## src/rtl/qpsk_pkg.sv

```systemverilog
// Shared definitions for the QPSK frame scheduler: FSM encoding, frame
// header byte and frame geometry helper.
package qpsk_pkg;

    localparam logic [2:0] ST_IDLE  = 3'd0;
    localparam logic [2:0] ST_GRANT = 3'd1;
    localparam logic [2:0] ST_LOAD  = 3'd2;
    localparam logic [2:0] ST_SEND  = 3'd3;
    localparam logic [2:0] ST_GAP   = 3'd4;

    typedef enum logic [2:0] {
        IDLE  = ST_IDLE,
        GRANT = ST_GRANT,
        LOAD  = ST_LOAD,
        SEND  = ST_SEND,
        GAP   = ST_GAP
    } state_t;

    localparam logic [7:0] HDR_BYTE = 8'hFF;

    // Each QPSK symbol carries two bits of the frame.
    function automatic int sym_per_frame(input int frame_w);
        return frame_w / 2;
    endfunction

endpackage

```

## src/rtl/qpsk_rr_arb.sv

```systemverilog
// Combinational round-robin picker: first valid requester at or above ptr,
// wrapping modulo NUM_REQ.
module qpsk_rr_arb #(
    parameter int NUM_REQ = 2
) (
    input  logic [NUM_REQ-1:0] valid,
    input  logic [2:0]         ptr,
    output logic [2:0]         grant,
    output logic               any_valid
);

    localparam int IW = (NUM_REQ > 1) ? $clog2(NUM_REQ) : 1;

    // rot_idx[k] is the requester sitting k positions after ptr.
    logic [2:0]         rot_idx [NUM_REQ];
    logic [NUM_REQ-1:0] rot_valid;

    genvar gi;
    generate
        for (gi = 0; gi < NUM_REQ; gi++) begin : g_rot
            assign rot_idx[gi]   = ((int'(ptr) + gi) >= NUM_REQ) ? 3'(int'(ptr) + gi - NUM_REQ)
                                                                 : 3'(int'(ptr) + gi);
            assign rot_valid[gi] = valid[IW'(rot_idx[gi])];
        end
    endgenerate

    always_comb begin
        grant     = 3'd0;
        any_valid = 1'b0;
        for (int k = NUM_REQ - 1; k >= 0; k--) begin
            if (rot_valid[IW'(k)]) begin
                grant     = rot_idx[IW'(k)];
                any_valid = 1'b1;
            end
        end
    end

endmodule

```

## src/rtl/qpsk_frame_sched.sv

```systemverilog
// Round-robin frame scheduler feeding one shared QPSK modulator.
// Optional header check enabled with `define QPSK_HDR_CHECK_EN.
module qpsk_frame_sched #(
    parameter int NUM_REQ     = 2,
    parameter int FRAME_W     = 40,
    parameter int CYC_PER_SYM = 100,
    parameter int GAP_CYC     = 4
) (
    input  logic                       clk,
    input  logic                       rst,
    input  logic                       en,
    input  logic [NUM_REQ-1:0]         req_valid,
    input  logic [NUM_REQ*FRAME_W-1:0] req_data,
    output logic [NUM_REQ-1:0]         req_ready,
    output logic [FRAME_W-1:0]         mod_data,
    output logic                       mod_load,
    output logic                       mod_busy,
    output logic                       sym_strobe,
    output logic [4:0]                 sym_idx,
    output logic [2:0]                 grant_id,
    output logic                       frame_done,
    output logic                       hdr_err
);

    import qpsk_pkg::*;

    localparam int NSYM = sym_per_frame(FRAME_W);
    localparam int IW   = (NUM_REQ > 1) ? $clog2(NUM_REQ) : 1;
    localparam int CW   = (CYC_PER_SYM > 1) ? $clog2(CYC_PER_SYM) : 1;
    localparam int GW   = (GAP_CYC > 1) ? $clog2(GAP_CYC) : 1;

    state_t             state_reg, state_next;
    logic [2:0]         grant_reg;
    logic [2:0]         ptr_reg;
    logic [2:0]         grant_id_reg;
    logic [FRAME_W-1:0] mod_data_reg;
    logic [4:0]         sym_idx_reg;
    logic [CW-1:0]      cyc_cnt_reg;
    logic [GW-1:0]      gap_cnt_reg;
    // Set for the single post-frame cycle that carries frame_done.
    logic               done_reg;

    logic [2:0]         arb_grant;
    logic               arb_any;
    logic [NUM_REQ-1:0] grant_hit;
    logic               grant_valid;
    logic [FRAME_W-1:0] grant_frame;
    logic [FRAME_W-1:0] masked_frame [NUM_REQ];
    logic               hdr_ok;
    logic               sym_last;

    qpsk_rr_arb #(.NUM_REQ(NUM_REQ)) u_arb (
        .valid     (req_valid),
        .ptr       (ptr_reg),
        .grant     (arb_grant),
        .any_valid (arb_any)
    );

    genvar gi;
    generate
        for (gi = 0; gi < NUM_REQ; gi++) begin : g_req
            assign grant_hit[gi]    = (grant_reg == 3'(gi));
            assign req_ready[gi]    = (state_reg == GRANT) && grant_hit[gi];
            assign masked_frame[gi] = grant_hit[gi] ? req_data[gi*FRAME_W +: FRAME_W] : '0;
        end
    endgenerate

    assign grant_valid = |(grant_hit & req_valid);

    always_comb begin
        grant_frame = '0;
        for (int i = 0; i < NUM_REQ; i++) begin
            grant_frame = grant_frame | masked_frame[IW'(i)];
        end
    end

`ifdef QPSK_HDR_CHECK_EN
    assign hdr_ok  = (grant_frame[FRAME_W-1 -: 8] == HDR_BYTE) && (grant_frame[7:0] == HDR_BYTE);
    assign hdr_err = (state_reg == GRANT) && grant_valid && !hdr_ok;
`else
    assign hdr_ok  = 1'b1;
    assign hdr_err = 1'b0;
`endif

    assign sym_last = (sym_idx_reg == 5'(NSYM - 1)) && (cyc_cnt_reg == CW'(CYC_PER_SYM - 1));

    always_comb begin
        state_next = state_reg;
        mod_load   = 1'b0;
        mod_busy   = 1'b0;
        sym_strobe = 1'b0;
        frame_done = 1'b0;
        case (state_reg)
            IDLE: begin
                if (en && arb_any) state_next = GRANT;
            end
            GRANT: begin
                state_next = (grant_valid && hdr_ok) ? LOAD : IDLE;
            end
            LOAD: begin
                mod_load   = 1'b1;
                mod_busy   = 1'b1;
                sym_strobe = 1'b1;
                state_next = SEND;
            end
            SEND: begin
                if (done_reg) begin
                    frame_done = 1'b1;
                    state_next = (GAP_CYC == 0) ? IDLE : GAP;
                end else begin
                    mod_busy   = 1'b1;
                    sym_strobe = (cyc_cnt_reg == '0);
                end
            end
            GAP: begin
                if (gap_cnt_reg == GW'(GAP_CYC - 1)) state_next = IDLE;
            end
            default: state_next = IDLE;
        endcase
    end

    always_ff @(posedge clk or posedge rst) begin
        if (rst) begin
            state_reg    <= IDLE;
            grant_reg    <= '0;
            ptr_reg      <= '0;
            grant_id_reg <= '0;
            mod_data_reg <= '0;
            sym_idx_reg  <= '0;
            cyc_cnt_reg  <= '0;
            gap_cnt_reg  <= '0;
            done_reg     <= 1'b0;
        end else begin
            state_reg <= state_next;
            case (state_reg)
                IDLE: begin
                    if (en && arb_any) grant_reg <= arb_grant;
                end
                GRANT: begin
                    // A header-rejected frame is still consumed, so ptr advances either way.
                    if (grant_valid) begin
                        ptr_reg      <= (grant_reg == 3'(NUM_REQ - 1)) ? 3'd0 : grant_reg + 3'd1;
                        grant_id_reg <= grant_reg;
                        if (hdr_ok) mod_data_reg <= grant_frame;
                    end
                    sym_idx_reg <= '0;
                    cyc_cnt_reg <= '0;
                    done_reg    <= 1'b0;
                end
                LOAD, SEND: begin
                    gap_cnt_reg <= '0;
                    if (done_reg) begin
                        done_reg <= 1'b0;
                    end else if (sym_last) begin
                        done_reg <= 1'b1;
                    end else if (cyc_cnt_reg == CW'(CYC_PER_SYM - 1)) begin
                        cyc_cnt_reg <= '0;
                        sym_idx_reg <= sym_idx_reg + 5'd1;
                    end else begin
                        cyc_cnt_reg <= cyc_cnt_reg + CW'(1);
                    end
                end
                GAP: begin
                    gap_cnt_reg <= gap_cnt_reg + GW'(1);
                end
                default: ;
            endcase
        end
    end

    assign mod_data = mod_data_reg;
    assign sym_idx  = sym_idx_reg;
    assign grant_id = grant_id_reg;

endmodule

```

## config.mk

```make
export PLATFORM = ihp-sg13g2
export DESIGN_NAME = qpsk_frame_sched
export DESIGN_NICKNAME = d
export VERILOG_FILES = /design/src/rtl/qpsk_pkg.sv /design/src/rtl/qpsk_rr_arb.sv /design/src/rtl/qpsk_frame_sched.sv
export SDC_FILE = /design/constraint.sdc
export NUM_CORES = 1
export LEC_CHECK = 0
export BUFFER_PORTS_ARGS = -buffer_cell sg13g2_buf_2
export CORE_MARGIN = 22
export CORE_UTILIZATION = 35
export CTS_BUF_LIST = sg13g2_buf_4 sg13g2_buf_8
export CTS_CLUSTER_DIAMETER = 50
export DETAILED_ROUTE_END_ITERATION = 16
export GPL_ROUTABILITY_DRIVEN = 0
export GPL_TIMING_DRIVEN = 0
export PLACE_DENSITY = 0.7
export RECOVER_POWER = 25
export SLEW_MARGIN = 20
export SYNTH_ARGS = -nofsm -noshare
export SYNTH_HDL_FRONTEND = slang
export SYNTH_SLANG_ARGS = --single-unit
```

## constraint.sdc

```tcl
create_clock -name clk -period 1.7 [get_ports clk]
set_clock_uncertainty 0.2 [all_clocks]
set_input_delay 0.34 -clock clk [delete_from_list [all_inputs] [get_ports clk]]
set_output_delay 0.34 -clock clk [all_outputs]
set_load 0.005 [all_outputs]
```

==> impl_metrics.csv, run 1 <==
group,metric,value,unit
timing,rsz0062_at_grt,"false",
min_path,hold_path_class,"flip-flop to flip-flop",
timing,fanout_violations,0,
detailed_routing,finalWirelength,6.74,mm
timing,fmax,626,MHz
critical_path,arrival,1.06,ns
place,port_buffers,58,
final_layout,diodes,0,
critical_path,critical_path.slowest_cell,"dfrbpq_1",
clocking,cts-root-buf,"buf_4",
final_layout,final_util,0.442,
detailed_routing,wl_metal3,2.31,mm
critical_path,crit_chain,"buf_1 > buf_2 > nand2_2 > buf_4 > nor2_1 > buf_2",
timing,finalSetupTns,0,ns
synthesis,synth_area_per_cell,14.5,µm²
detailed_routing,viasPerCell,5.33,
clocking,clock_latency,0.20,ns
synthesis,synth_fp_nets,287,
detailed_routing,num_vias,1498,
run,cap_violations,0,
clocking,postCtsSetupBuffers,0,
global_routing,antenna_found_initial,0,
clocking,cts.sinks,28,
critical_path,cp_num_buf_inv,4,
timing,finalMaxSlewViolations,0,
detailed_routing,initialDrtViolationCount,58,
detailed_routing,routedWlPerCell,24.0,µm
final_layout,fin_nets,368,
synthesis,synth_area,2920,µm²
floorplan,row_count,24,
floorplan,taps,0,
floorplan,die_h,135,µm
floorplan,initial_utilization,0.354,
timing,finalSetupViolations,0,
critical_path,critPathCaptureType,"output pin",
clocking,clkTransAtPathRegs,0.05,ns
clocking,cts_made_buffers,5,
timing,slew_headroom,0.883,
detailed_routing,ant_nets,0,
global_routing,grt.total_usage,0.0518,
detailed_routing,dr.pass1.iters,4,
clocking,ctsHoldBuffers,0,
detailed_routing,drt-metal2-wl,4.32,mm
synthesis,synth_cell_types,28,
pwr,irDropWorstVdd,4.58,mV
timing,timing.final.ws_setup,0.104,ns
global_routing,grt_overflow,0,
synthesis,synth_warnings,1,
outcome,outcome,"completed",
clocking,ctsLongestPathBuffers,2,
floorplan,io_pins,140,
clocking,cts_tree,"done",
final_layout,fill_cells,525,
timing,tightest_slew,0.293,ns
critical_path,worstPathMaxFanout,8,
timing,min_period,1.60,ns
detailed_routing,metal4_length,112,µm
global_routing,grt_max_degree,9,
timing,finalHoldViolCount,0,
synthesis,synth.yosys.seq_area_share,0.469,
final_layout,drive_above_1_share,0.267,
global_routing,grt_pass1_wl,10.1,mm
clocking,cts_htree_levels,2,
place,hpwl,5.40,mm
floorplan,dieArea,18300,µm²
pwr,p_per_area,576,nW/µm²
critical_path,max_stage_delay,0.22,ns
synthesis,netlist_instances,202,
critical_path,critPathLaunchType,"flip-flop",
critical_path,crit_path_frequent_cell,"buf_2",
final_layout,syn2layout_area_growth,25.0,%
detailed_routing,drcViolationCount,0,
synthesis,ys_seq_elements,28,
place,place_ws,0.136,ns
critical_path,crit_family,"buffers and inverters",
floorplan,core_area,8270,µm²
timing,layout_worst_path_cycle_share,0.939,
critical_path,worstSetupPathType,"flip-flop to output pin",
global_routing,grt_pass1_vias,1445,
pwr,leakagePower,0.304,µW
final_layout,largest_reg_flops,7,
timing,fin_hold_ws,0.0758,ns
critical_path,worstPathRequired,1.16,ns
floorplan,die_w,135,µm
==> routing by layer <==
layer	share of wire	vias up	track usage
Metal1	-	826	-
Metal2	0.64	650	0.158
Metal3	0.34	22	0.0621
Metal4	0.017	0	0
Metal5	0	-	0
==> area by class of cell <==
type / count / area, µm² / share of cell area
Inverter: 7 / 38.1 / 0.0104
Multi-Input combinational cell: 121 / 1160 / 0.318
Clock buffer: 5 / 72.6 / 0.0199
Timing Repair Buffer: 74 / 653 / 0.179
Sequential cell: 28 / 1370 / 0.375
Buffer: 45 / 352 / 0.0963
Tie cell: 1 / 7.26 / 0.00199
==> placed cells by master (no fill, tap or decap) <==
cell / count
nor3_1: 4
a22oi_1: 4
or4_2: 1
dfrbpq_1: 28
nand2_1: 13
or2_1: 3
buf_2: 61
nor2_1: 11
nor4_1: 5
nor2b_1: 4
tielo: 1
o21ai_1: 23
and4_2: 1
and3_1: 1
mux2_1: 2
buf_4: 7
or4_1: 1
and2_1: 10
nand2_2: 1
or3_2: 2
nand3_1: 6
inv_1: 7
and2_2: 1
nand2b_1: 7
buf_8: 1
a21o_1: 7
buf_1: 55
a21oi_1: 11
nand3b_1: 2
nand4_1: 1
==> where the power goes <==
group	internal, µW	switching [µW]	total, µW
clock	109	134	243
sequential	1030	69.6	1100
combinational	385	377	762
==> kinds of logic after synthesis <==
group	share of synthesized area
buffers and inverters	0.133
other	0.00248
AOI/OAI and AO/OA	0.151
and+or+nand+nor	0.232
muxes	0.0124
DFF	0.469
==> synth_stat cells (all sizes together) <==
library cell / number / area [µm²]
a21oi: 11 / 99.8
nand2: 14 / 102
buf: 45 / 352
nand2b: 7 / 63.5
tielo: 1 / 7.26
and3: 1 / 12.7
a22oi: 4 / 43.4
nor2: 11 / 79.8
mux2: 2 / 36.3
and2: 11 / 99.8
inv: 7 / 38.1
nand3: 6 / 54.4
nand3b: 2 / 25.4
dfrbpq: 28 / 1370
nor2b: 4 / 36.3
nor4: 5 / 54.4
nor3: 4 / 36.3
nand4: 1 / 10.9
a21o: 7 / 88.9
and4: 1 / 16.3
or4: 2 / 30.8
o21ai: 23 / 209
or3: 2 / 29.0
or2: 3 / 27.2
==> repair_timing <==
action                                 4_1_cts  5_1_grt
setup endpoints to repair                    3        3
resized for setup                            3        3
endpoints found under the hold margin        0        0
==> final timing paths <==
check | startpoint | end | slack (ns) | cells past startpoint
setup / recovery | state_reg[1]$_DFFE_PP0P_ | frame_done | 0.10 | 6
hold / removal | grant_id[2]$_DFFE_PP0P_ | grant_id[2]$_DFFE_PP0P_ | 0.08 | 1
setup reg to reg | state_reg[2]$_DFFE_PP0P_ | sym_idx[3]$_DFFE_PP0P_ | 0.22 | 6
hold reg to reg | grant_id[2]$_DFFE_PP0P_ | grant_id[2]$_DFFE_PP0P_ | 0.08 | 1
max in group asynchronous | rst | state_reg[0]$_DFFE_PP0P_ | 0.72 | 4
min in group asynchronous | rst | done_reg$_DFFE_PP0P_ | 0.47 | 4
==> per-stage QoR <==
stage	instance area (µm²)	total power (µW)	std cells
6_report	3660	2100	281
5_1_grt	3660	2230	281
4_1_cts	3650	2120	281
3_5_place_dp	3570	1870	276
3_3_place_gp	3450	1820	260
2_1_floorplan	2920	1490	202
Power figures use the tool's default switching activity.
==> inputs of run 2 (changes only) <==
--- a/config.mk
+++ b/config.mk
@@ -8,7 +8,7 @@
 export BUFFER_PORTS_ARGS = -buffer_cell sg13g2_buf_2
 export CORE_MARGIN = 22
 export CORE_UTILIZATION = 35
-export CTS_BUF_LIST = sg13g2_buf_4 sg13g2_buf_8
+export CTS_BUF_LIST = sg13g2_buf_8
 export CTS_CLUSTER_DIAMETER = 50
 export DETAILED_ROUTE_END_ITERATION = 16
 export GPL_ROUTABILITY_DRIVEN = 0
@@ -18,4 +18,5 @@
 export SLEW_MARGIN = 20
 export SYNTH_ARGS = -nofsm -noshare
 export SYNTH_HDL_FRONTEND = slang
+export SYNTH_HIERARCHICAL = 1
 export SYNTH_SLANG_ARGS = --single-unit
==> run 2 against run 1 <==
  * Final area up 0.30%
  * Clock-buffer cell count unchanged
  * Synthesized area down 0.50%
  * First-iteration DRC count up 17%
  * Critical path depth unchanged
  * Largest power group is now combinational logic
  * Combinational power up 51%
  * Synthesized cell count down 4.5%
==> impl_metrics.csv, run 2 <==
group,metric,value,unit
global_routing,grt_pass1_wl,9.21,mm
detailed_routing,finalWirelength,6.12,mm
detailed_routing,drcViolationCount,0,
global_routing,use_metal3,0.0622,
detailed_routing,drt-metal2-wl,3.95,mm
timing,min_period,1.63,ns
pwr,p_per_area,713,nW/µm²
synthesis,synth_fp_nets,278,
synthesis,netlist_top_cells_area,"dfrbpq_1 (47%), buf_1 (10%), and2_1 (4.7%)",
place,port_buffers,58,
global_routing,antenna_found_initial,0,
pwr,p_comb_frac,0.441,
place,hpwl,4.91,mm
synthesis,yosysMostFrequentCell,"buf_1",
final_layout,diodes,0,
global_routing,grt_pass1_vias,1393,
timing,finalMaxSlewViolations,0,
floorplan,initial_utilization,0.369,
timing,tightest_slew,0.279,ns
critical_path,critPathCaptureType,"output pin",
floorplan,taps,0,
synthesis,ys.flop_type,"dfrbpq_1",
critical_path,critPathLaunchType,"flip-flop",
synthesis,synth_cell_types,30,
clocking,cts.sinks,28,
critical_path,cp_num_buf_inv,3,
synthesis,synth_warnings,4,
synthesis,ys_seq_elements,28,
final_layout,syn2layout_area_growth,26.0,%
critical_path,worstSetupPathType,"flip-flop to output pin",
pwr,p_switching,758,µW
critical_path,arrival,1.09,ns
final_layout,largest_reg_flops,7,
critical_path,crit_chain,"buf_8 > buf_1 > or2_2 > nor4_2 > nor2b_1 > buf_2",
timing,fmax,612,MHz
timing,finalSetupTns,0,ns
synthesis,netlist_instances,193,
clocking,cts-root-buf,"buf_8",
floorplan,io_pins,140,
final_layout,final_cell_mix,"buf_1 (66), buf_2 (51), dfrbpq_1 (28)",
detailed_routing,num_vias,1383,
detailed_routing,dr.pass1.iters,4,
critical_path,critical_path.slowest_cell,"dfrbpq_1",
timing,layout_worst_path_cycle_share,0.961,
synthesis,synth_area,2910,µm²
global_routing,grt_use_metal4,0,
clocking,clock_latency,0.14,ns
synthesis,netlist_top_cells_count,"buf_1 (40), dfrbpq_1 (28), and2_1 (15), nor2_1 (13), a21oi_1 (12)",
clocking,cts_made_buffers,5,
clocking,ctsHoldBuffers,0,
final_layout,final_common_cell,"buf_1",
timing,fanout_violations,0,
outcome,outcome,"completed",
final_layout,instances_no_fill,273,
floorplan,die_h,135,µm
global_routing,grt.total_usage,0.0471,
synthesis,synth_top_area_frac,0.471,
global_routing,grt_overflow,0,
global_routing,grt_use_metal2,0.136,
critical_path,worstPathMaxFanout,8,
final_layout,drive_above_1_share,0.227,
detailed_routing,routedWlPerCell,22.4,µm
pwr,leakagePower,0.277,µW
timing,finalHoldViolCount,0,
critical_path,crit_family,"simple AND/OR/NAND/NOR gates",
timing,finalSetupViolations,0,
floorplan,dieArea,18300,µm²
clocking,ctsLongestPathBuffers,2,
pwr,intPower,1860,µW
clocking,cts_htree_levels,2,
timing,slew_headroom,0.889,
floorplan,die_w,135,µm
floorplan,row_count,23,
detailed_routing,wl_metal3,2.15,mm
min_path,hold_path_class,"flip-flop to flip-flop",
detailed_routing,metal4_length,10,µm
synthesis,synth_area_per_cell,15.1,µm²
floorplan,core_area,7890,µm²
final_layout,fin_nets,360,
detailed_routing,ant_nets,0,
clocking,cts_tree,"done",
critical_path,max_stage_delay,0.18,ns
synthesis,synth.yosys.seq_area_share,0.471,
place,dp.cells,264,
global_routing,grt-busiest-layer,"Metal2",
critical_path,worstPathRequired,1.16,ns
detailed_routing,initialDrtViolationCount,68,
global_routing,grt_max_degree,9,
detailed_routing,viasPerCell,5.07,
pwr,power_frac_seq,0.419,
run,cap_violations,0,
pwr,p_clk_frac,0.140,
clocking,clkTransAtPathRegs,0.03,ns
pwr,irDropWorstVdd,9.45,mV
synthesis,yosysTopAreaCell,"dfrbpq_1",
pwr,p_sw_frac,0.290,
-- run 2: cell count changes after synthesis, sizes merged, moves of 3 or more --
cell	delta
xor2	+6
a22oi	-4
mux2	+4
and2	+4
o21ai	-12
nand4	+5
nor4	-3
nand2	-3
a21o	-4
-- run 2: area by class of cell --
class / count / area, µm²
multi-input combinational: 115 / 1170
buffer: 43 / 332
clock buffer: 5 / 118
tie: 1 / 7.26
fill: 502 / 4220
sequential: 28 / 1370
inverter: 6 / 32.7
timing repair buffer: 75 / 633
-- run 2: power groups by stage --
stage,registers [µW],clock network [µW],logic (µW)
finish,1100,367,1150
global route,1110,399,1270
CTS,1100,374,1170
detailed placement,1110,0,1150
global placement,1150,0,1060
floorplan,1130,0,574
-- run 2: kinds of logic (layout without fill, tap and decap cells) --
logic type	count (synthesis)	count (layout)	share of synthesized area
AO/OA/AOI/OAI	26	26	0.0848
XOR/XNOR	7	7	0.0349
buffers and inverters	49	129	0.125
flip-flops	28	28	0.471
multiplexers	6	6	0.0380
other	1	1	0.00249
AND/OR/NAND/NOR	76	76	0.243
-- run 2: per-layer routing --
metal | share of wire | vias up
Metal1 | - | 791
Metal4 | 0.0016 | 0
Metal5 | 0 | -
Metal2 | 0.65 | 590
Metal3 | 0.35 | 2
-- run 2: per-stage QoR --
stage / cell area, µm² / power (µW) / hold WS [ns] / util / setup slack [ns]
CTS: 3660 / 2640 / 0.0738 / 0.464 / 0.00470
finish: 3670 / 2620 / 0.0682 / 0.465 / 0.0658
global placement: 3440 / 2210 / 0.0640 / 0.436 / 0.211
global route: 3670 / 2780 / 0.0866 / 0.465 / -0.0183
floorplan: 2910 / 1700 / 0.0617 / - / 0.372
detailed placement: 3530 / 2260 / 0.0653 / 0.448 / 0.0185
-- run 2: path summary, 6_finish.rpt --
kind	startpoint	end	slack, ns	depth (start not counted)
worst max-delay path	state_reg[1]$_DFFE_PP0P_	req_ready[0]	0.07	6
worst min register to register	grant_id[2]$_DFFE_PP0P_	grant_id[2]$_DFFE_PP0P_	0.07	1
min in group asynchronous	rst	state_reg[0]$_DFFE_PP0P_	0.43	3
worst min-delay path	grant_id[2]$_DFFE_PP0P_	grant_id[2]$_DFFE_PP0P_	0.07	1
worst max register to register	state_reg[1]$_DFFE_PP0P_	sym_idx[2]$_DFFE_PP0P_	0.14	9
max in group asynchronous	rst	cyc_cnt_reg[4]$_DFFE_PP0P_	0.30	5
-- run 2: timing repair --
item                       CTS  global route
setup buffers                1             3
setup endpoints to repair    2             8
pin swaps                    1             2
gates resized for setup      0             1
cloned                       0             0
==> inputs of run 3 (changes only) <==
--- a/config.mk
+++ b/config.mk
@@ -7,13 +7,13 @@
 export LEC_CHECK = 0
 export BUFFER_PORTS_ARGS = -buffer_cell sg13g2_buf_2
 export CORE_MARGIN = 22
-export CORE_UTILIZATION = 35
+export CORE_UTILIZATION = 38
 export CTS_BUF_LIST = sg13g2_buf_8
 export CTS_CLUSTER_DIAMETER = 50
 export DETAILED_ROUTE_END_ITERATION = 16
 export GPL_ROUTABILITY_DRIVEN = 0
 export GPL_TIMING_DRIVEN = 0
-export PLACE_DENSITY = 0.7
+export PLACE_DENSITY = 0.75
 export RECOVER_POWER = 25
 export SLEW_MARGIN = 20
 export SYNTH_ARGS = -nofsm -noshare
==> constraint.sdc (replaced) <==
create_clock -name clk -period 1.7 [get_ports clk]
set_clock_uncertainty 0.2 [all_clocks]
set_input_delay 0.34 -clock clk [delete_from_list [all_inputs] [get_ports clk]]
set_output_delay 0.34 -clock clk [all_outputs]
set_load 0.01 [all_outputs]
==> run 3 against run 2 <==
  * Clock power down 2%
  * Sequential power about the same
  * Largest cell class unchanged
  * Via count up 2.0%
  * Highest routed layer unchanged
  * Setup slack better by 0.032 ns
  * Largest power group unchanged
  * Sequential cell count unchanged
  * Final area about the same
==> impl_metrics.csv, run 3 (synthesized netlist as in run 2, its figures left out) <==
group,metric,value,unit
outcome,outcome,"completed",
detailed_routing,wl_metal3,2.13,mm
detailed_routing,num_vias,1411,
place,place_ws,0.0597,ns
clocking,ctsLongestPathBuffers,2,
final_layout,final_cell_mix,"buf_1 (60), buf_2 (57), dfrbpq_1 (28)",
floorplan,die_w,132,µm
timing,fanout_violations,0,
pwr,p_per_area,736,nW/µm²
min_path,hold_path_class,"flip-flop to flip-flop",
floorplan,dieArea,17300,µm²
global_routing,antenna_found_initial,0,
final_layout,final_util,0.505,
final_layout,diodes,0,
clocking,cts_made_buffers,5,
critical_path,critical_path.slowest_cell,"dfrbpq_1",
timing,finalSetupViolations,0,
critical_path,worstPathRequired,1.16,ns
critical_path,critPathCaptureType,"output pin",
critical_path,worstPathMaxFanout,8,
final_layout,regArea,1370,µm²
detailed_routing,metal4_length,64,µm
final_layout,syn2layout_area_growth,26.1,%
place,port_buffers,58,
final_layout,drive_above_1_share,0.242,
clocking,clkTransAtPathRegs,0.03,ns
floorplan,die_h,132,µm
timing,slew_headroom,0.876,
timing,rsz0062_at_grt,"false",
critical_path,arrival,1.06,ns
detailed_routing,initialDrtViolationCount,58,
critical_path,crit_path_frequent_cell,"buf_2",
detailed_routing,viasPerCell,5.17,
clocking,cts-root-buf,"buf_8",
floorplan,taps,0,
timing,finalSetupTns,0,ns
timing,finalMaxSlewViolations,0,
clocking,cts_htree_levels,2,
global_routing,grt_max_degree,9,
global_routing,grt.total_usage,0.0470,
critical_path,critPathLaunchType,"flip-flop",
timing,min_period,1.60,ns
clocking,clock_latency,0.14,ns
critical_path,crit_chain,"buf_8 > buf_2 > or2_2 > nor4_2 > nor2b_1 > buf_2",
timing,finalHoldViolCount,0,
timing,tightest_slew,0.310,ns
detailed_routing,dr.pass1.iters,4,
final_layout,fin_nets,360,
final_layout,final_common_cell,"buf_1",
floorplan,core_area,7260,µm²
detailed_routing,drcViolationCount,0,
pwr,leakagePower,0.239,µW
floorplan,initial_utilization,0.401,
timing,fmax,624,MHz
critical_path,worstSetupPathType,"flip-flop to output pin",
floorplan,row_count,22,
timing,layout_worst_path_cycle_share,0.942,
global_routing,grt_overflow,0,
final_layout,fill_cells,452,
clocking,cts_tree,"done",
pwr,irDropWorstVdd,6.21,mV
final_layout,multi_input_area,1160,µm²
global_routing,grt_pass1_vias,1341,
critical_path,max_stage_delay,0.18,ns
clocking,cts.sinks,28,
detailed_routing,finalWirelength,5.97,mm
floorplan,io_pins,140,
timing,timing.final.ws_setup,0.0981,ns
detailed_routing,ant_nets,0,
place,hpwl,4.78,mm
detailed_routing,drt-metal2-wl,3.78,mm
global_routing,grt_pass1_wl,8.92,mm
detailed_routing,routedWlPerCell,21.9,µm
run,cap_violations,0,
final_layout,largest_reg_flops,7,
## run 3: repair_timing
item / CTS / global route
setup buffers: 1 / 2
hold endpoints to repair: 0 / 0
hold buffers: 0 / 0
endpoints found under the setup margin: 2 / 4
resized for setup: 1 / 1
pin swaps: 1 / 2
## run 3: area by class of cell
cell class                 count  area share
clock buffer                   5      0.0321
buffer                        43      0.0905
timing repair buffer          75       0.175
tie                            1     0.00198
sequential                    28       0.374
multi-input combinational    115       0.317
inverter                       6     0.00890
## run 3: layer usage
layer / part of all wire / GRT usage / vias up
Metal5: 0 / 0 / -
Metal4: 0.011 / 0 / 0
Metal3: 0.36 / 0.0619 / 10
Metal2: 0.63 / 0.135 / 612
Metal1: - / - / 789
## run 3: per-stage QoR
step / hold slack [ns] / power (µW) / area (µm²) / std cells
after floorplan: 0.0617 / 1800 / 2910 / 193
after global placement: 0.0636 / 2290 / 3440 / 251
after detailed placement: 0.0653 / 2360 / 3540 / 265
after CTS: 0.0742 / 2730 / 3670 / 271
after global routing: 0.0822 / 2860 / 3670 / 273
final: 0.0684 / 2700 / 3670 / 273
## run 3: final timing paths
| path | start | endpoint | slack, ns | cells past startpoint |
|---|---|---|---|---|
| setup / recovery | state_reg[1]$_DFFE_PP0P_ | req_ready[0] | 0.1 | 6 |
| hold / removal | grant_id[2]$_DFFE_PP0P_ | grant_id[2]$_DFFE_PP0P_ | 0.07 | 1 |
| setup reg to reg | state_reg[1]$_DFFE_PP0P_ | sym_idx[2]$_DFFE_PP0P_ | 0.15 | 9 |
| hold reg to reg | grant_id[2]$_DFFE_PP0P_ | grant_id[2]$_DFFE_PP0P_ | 0.07 | 1 |
| max in group asynchronous | rst | grant_id[1]$_DFFE_PP0P_ | 0.53 | 4 |
| min in group asynchronous | rst | done_reg$_DFFE_PP0P_ | 0.41 | 3 |
## run 3: power breakdown
group / switching (µW) / internal [µW]
logic: 633 / 610
registers: 57.6 / 1040
clock network: 144 / 217
## run 3: worst max-delay path: cells and delay by family (launching register included)
| family | cells | cell delay, ns |
|---|---|---|
| flops | 1 | 0.18 |
| buf+inv | 3 | 0.27 |
| simple gates | 3 | 0.46 |
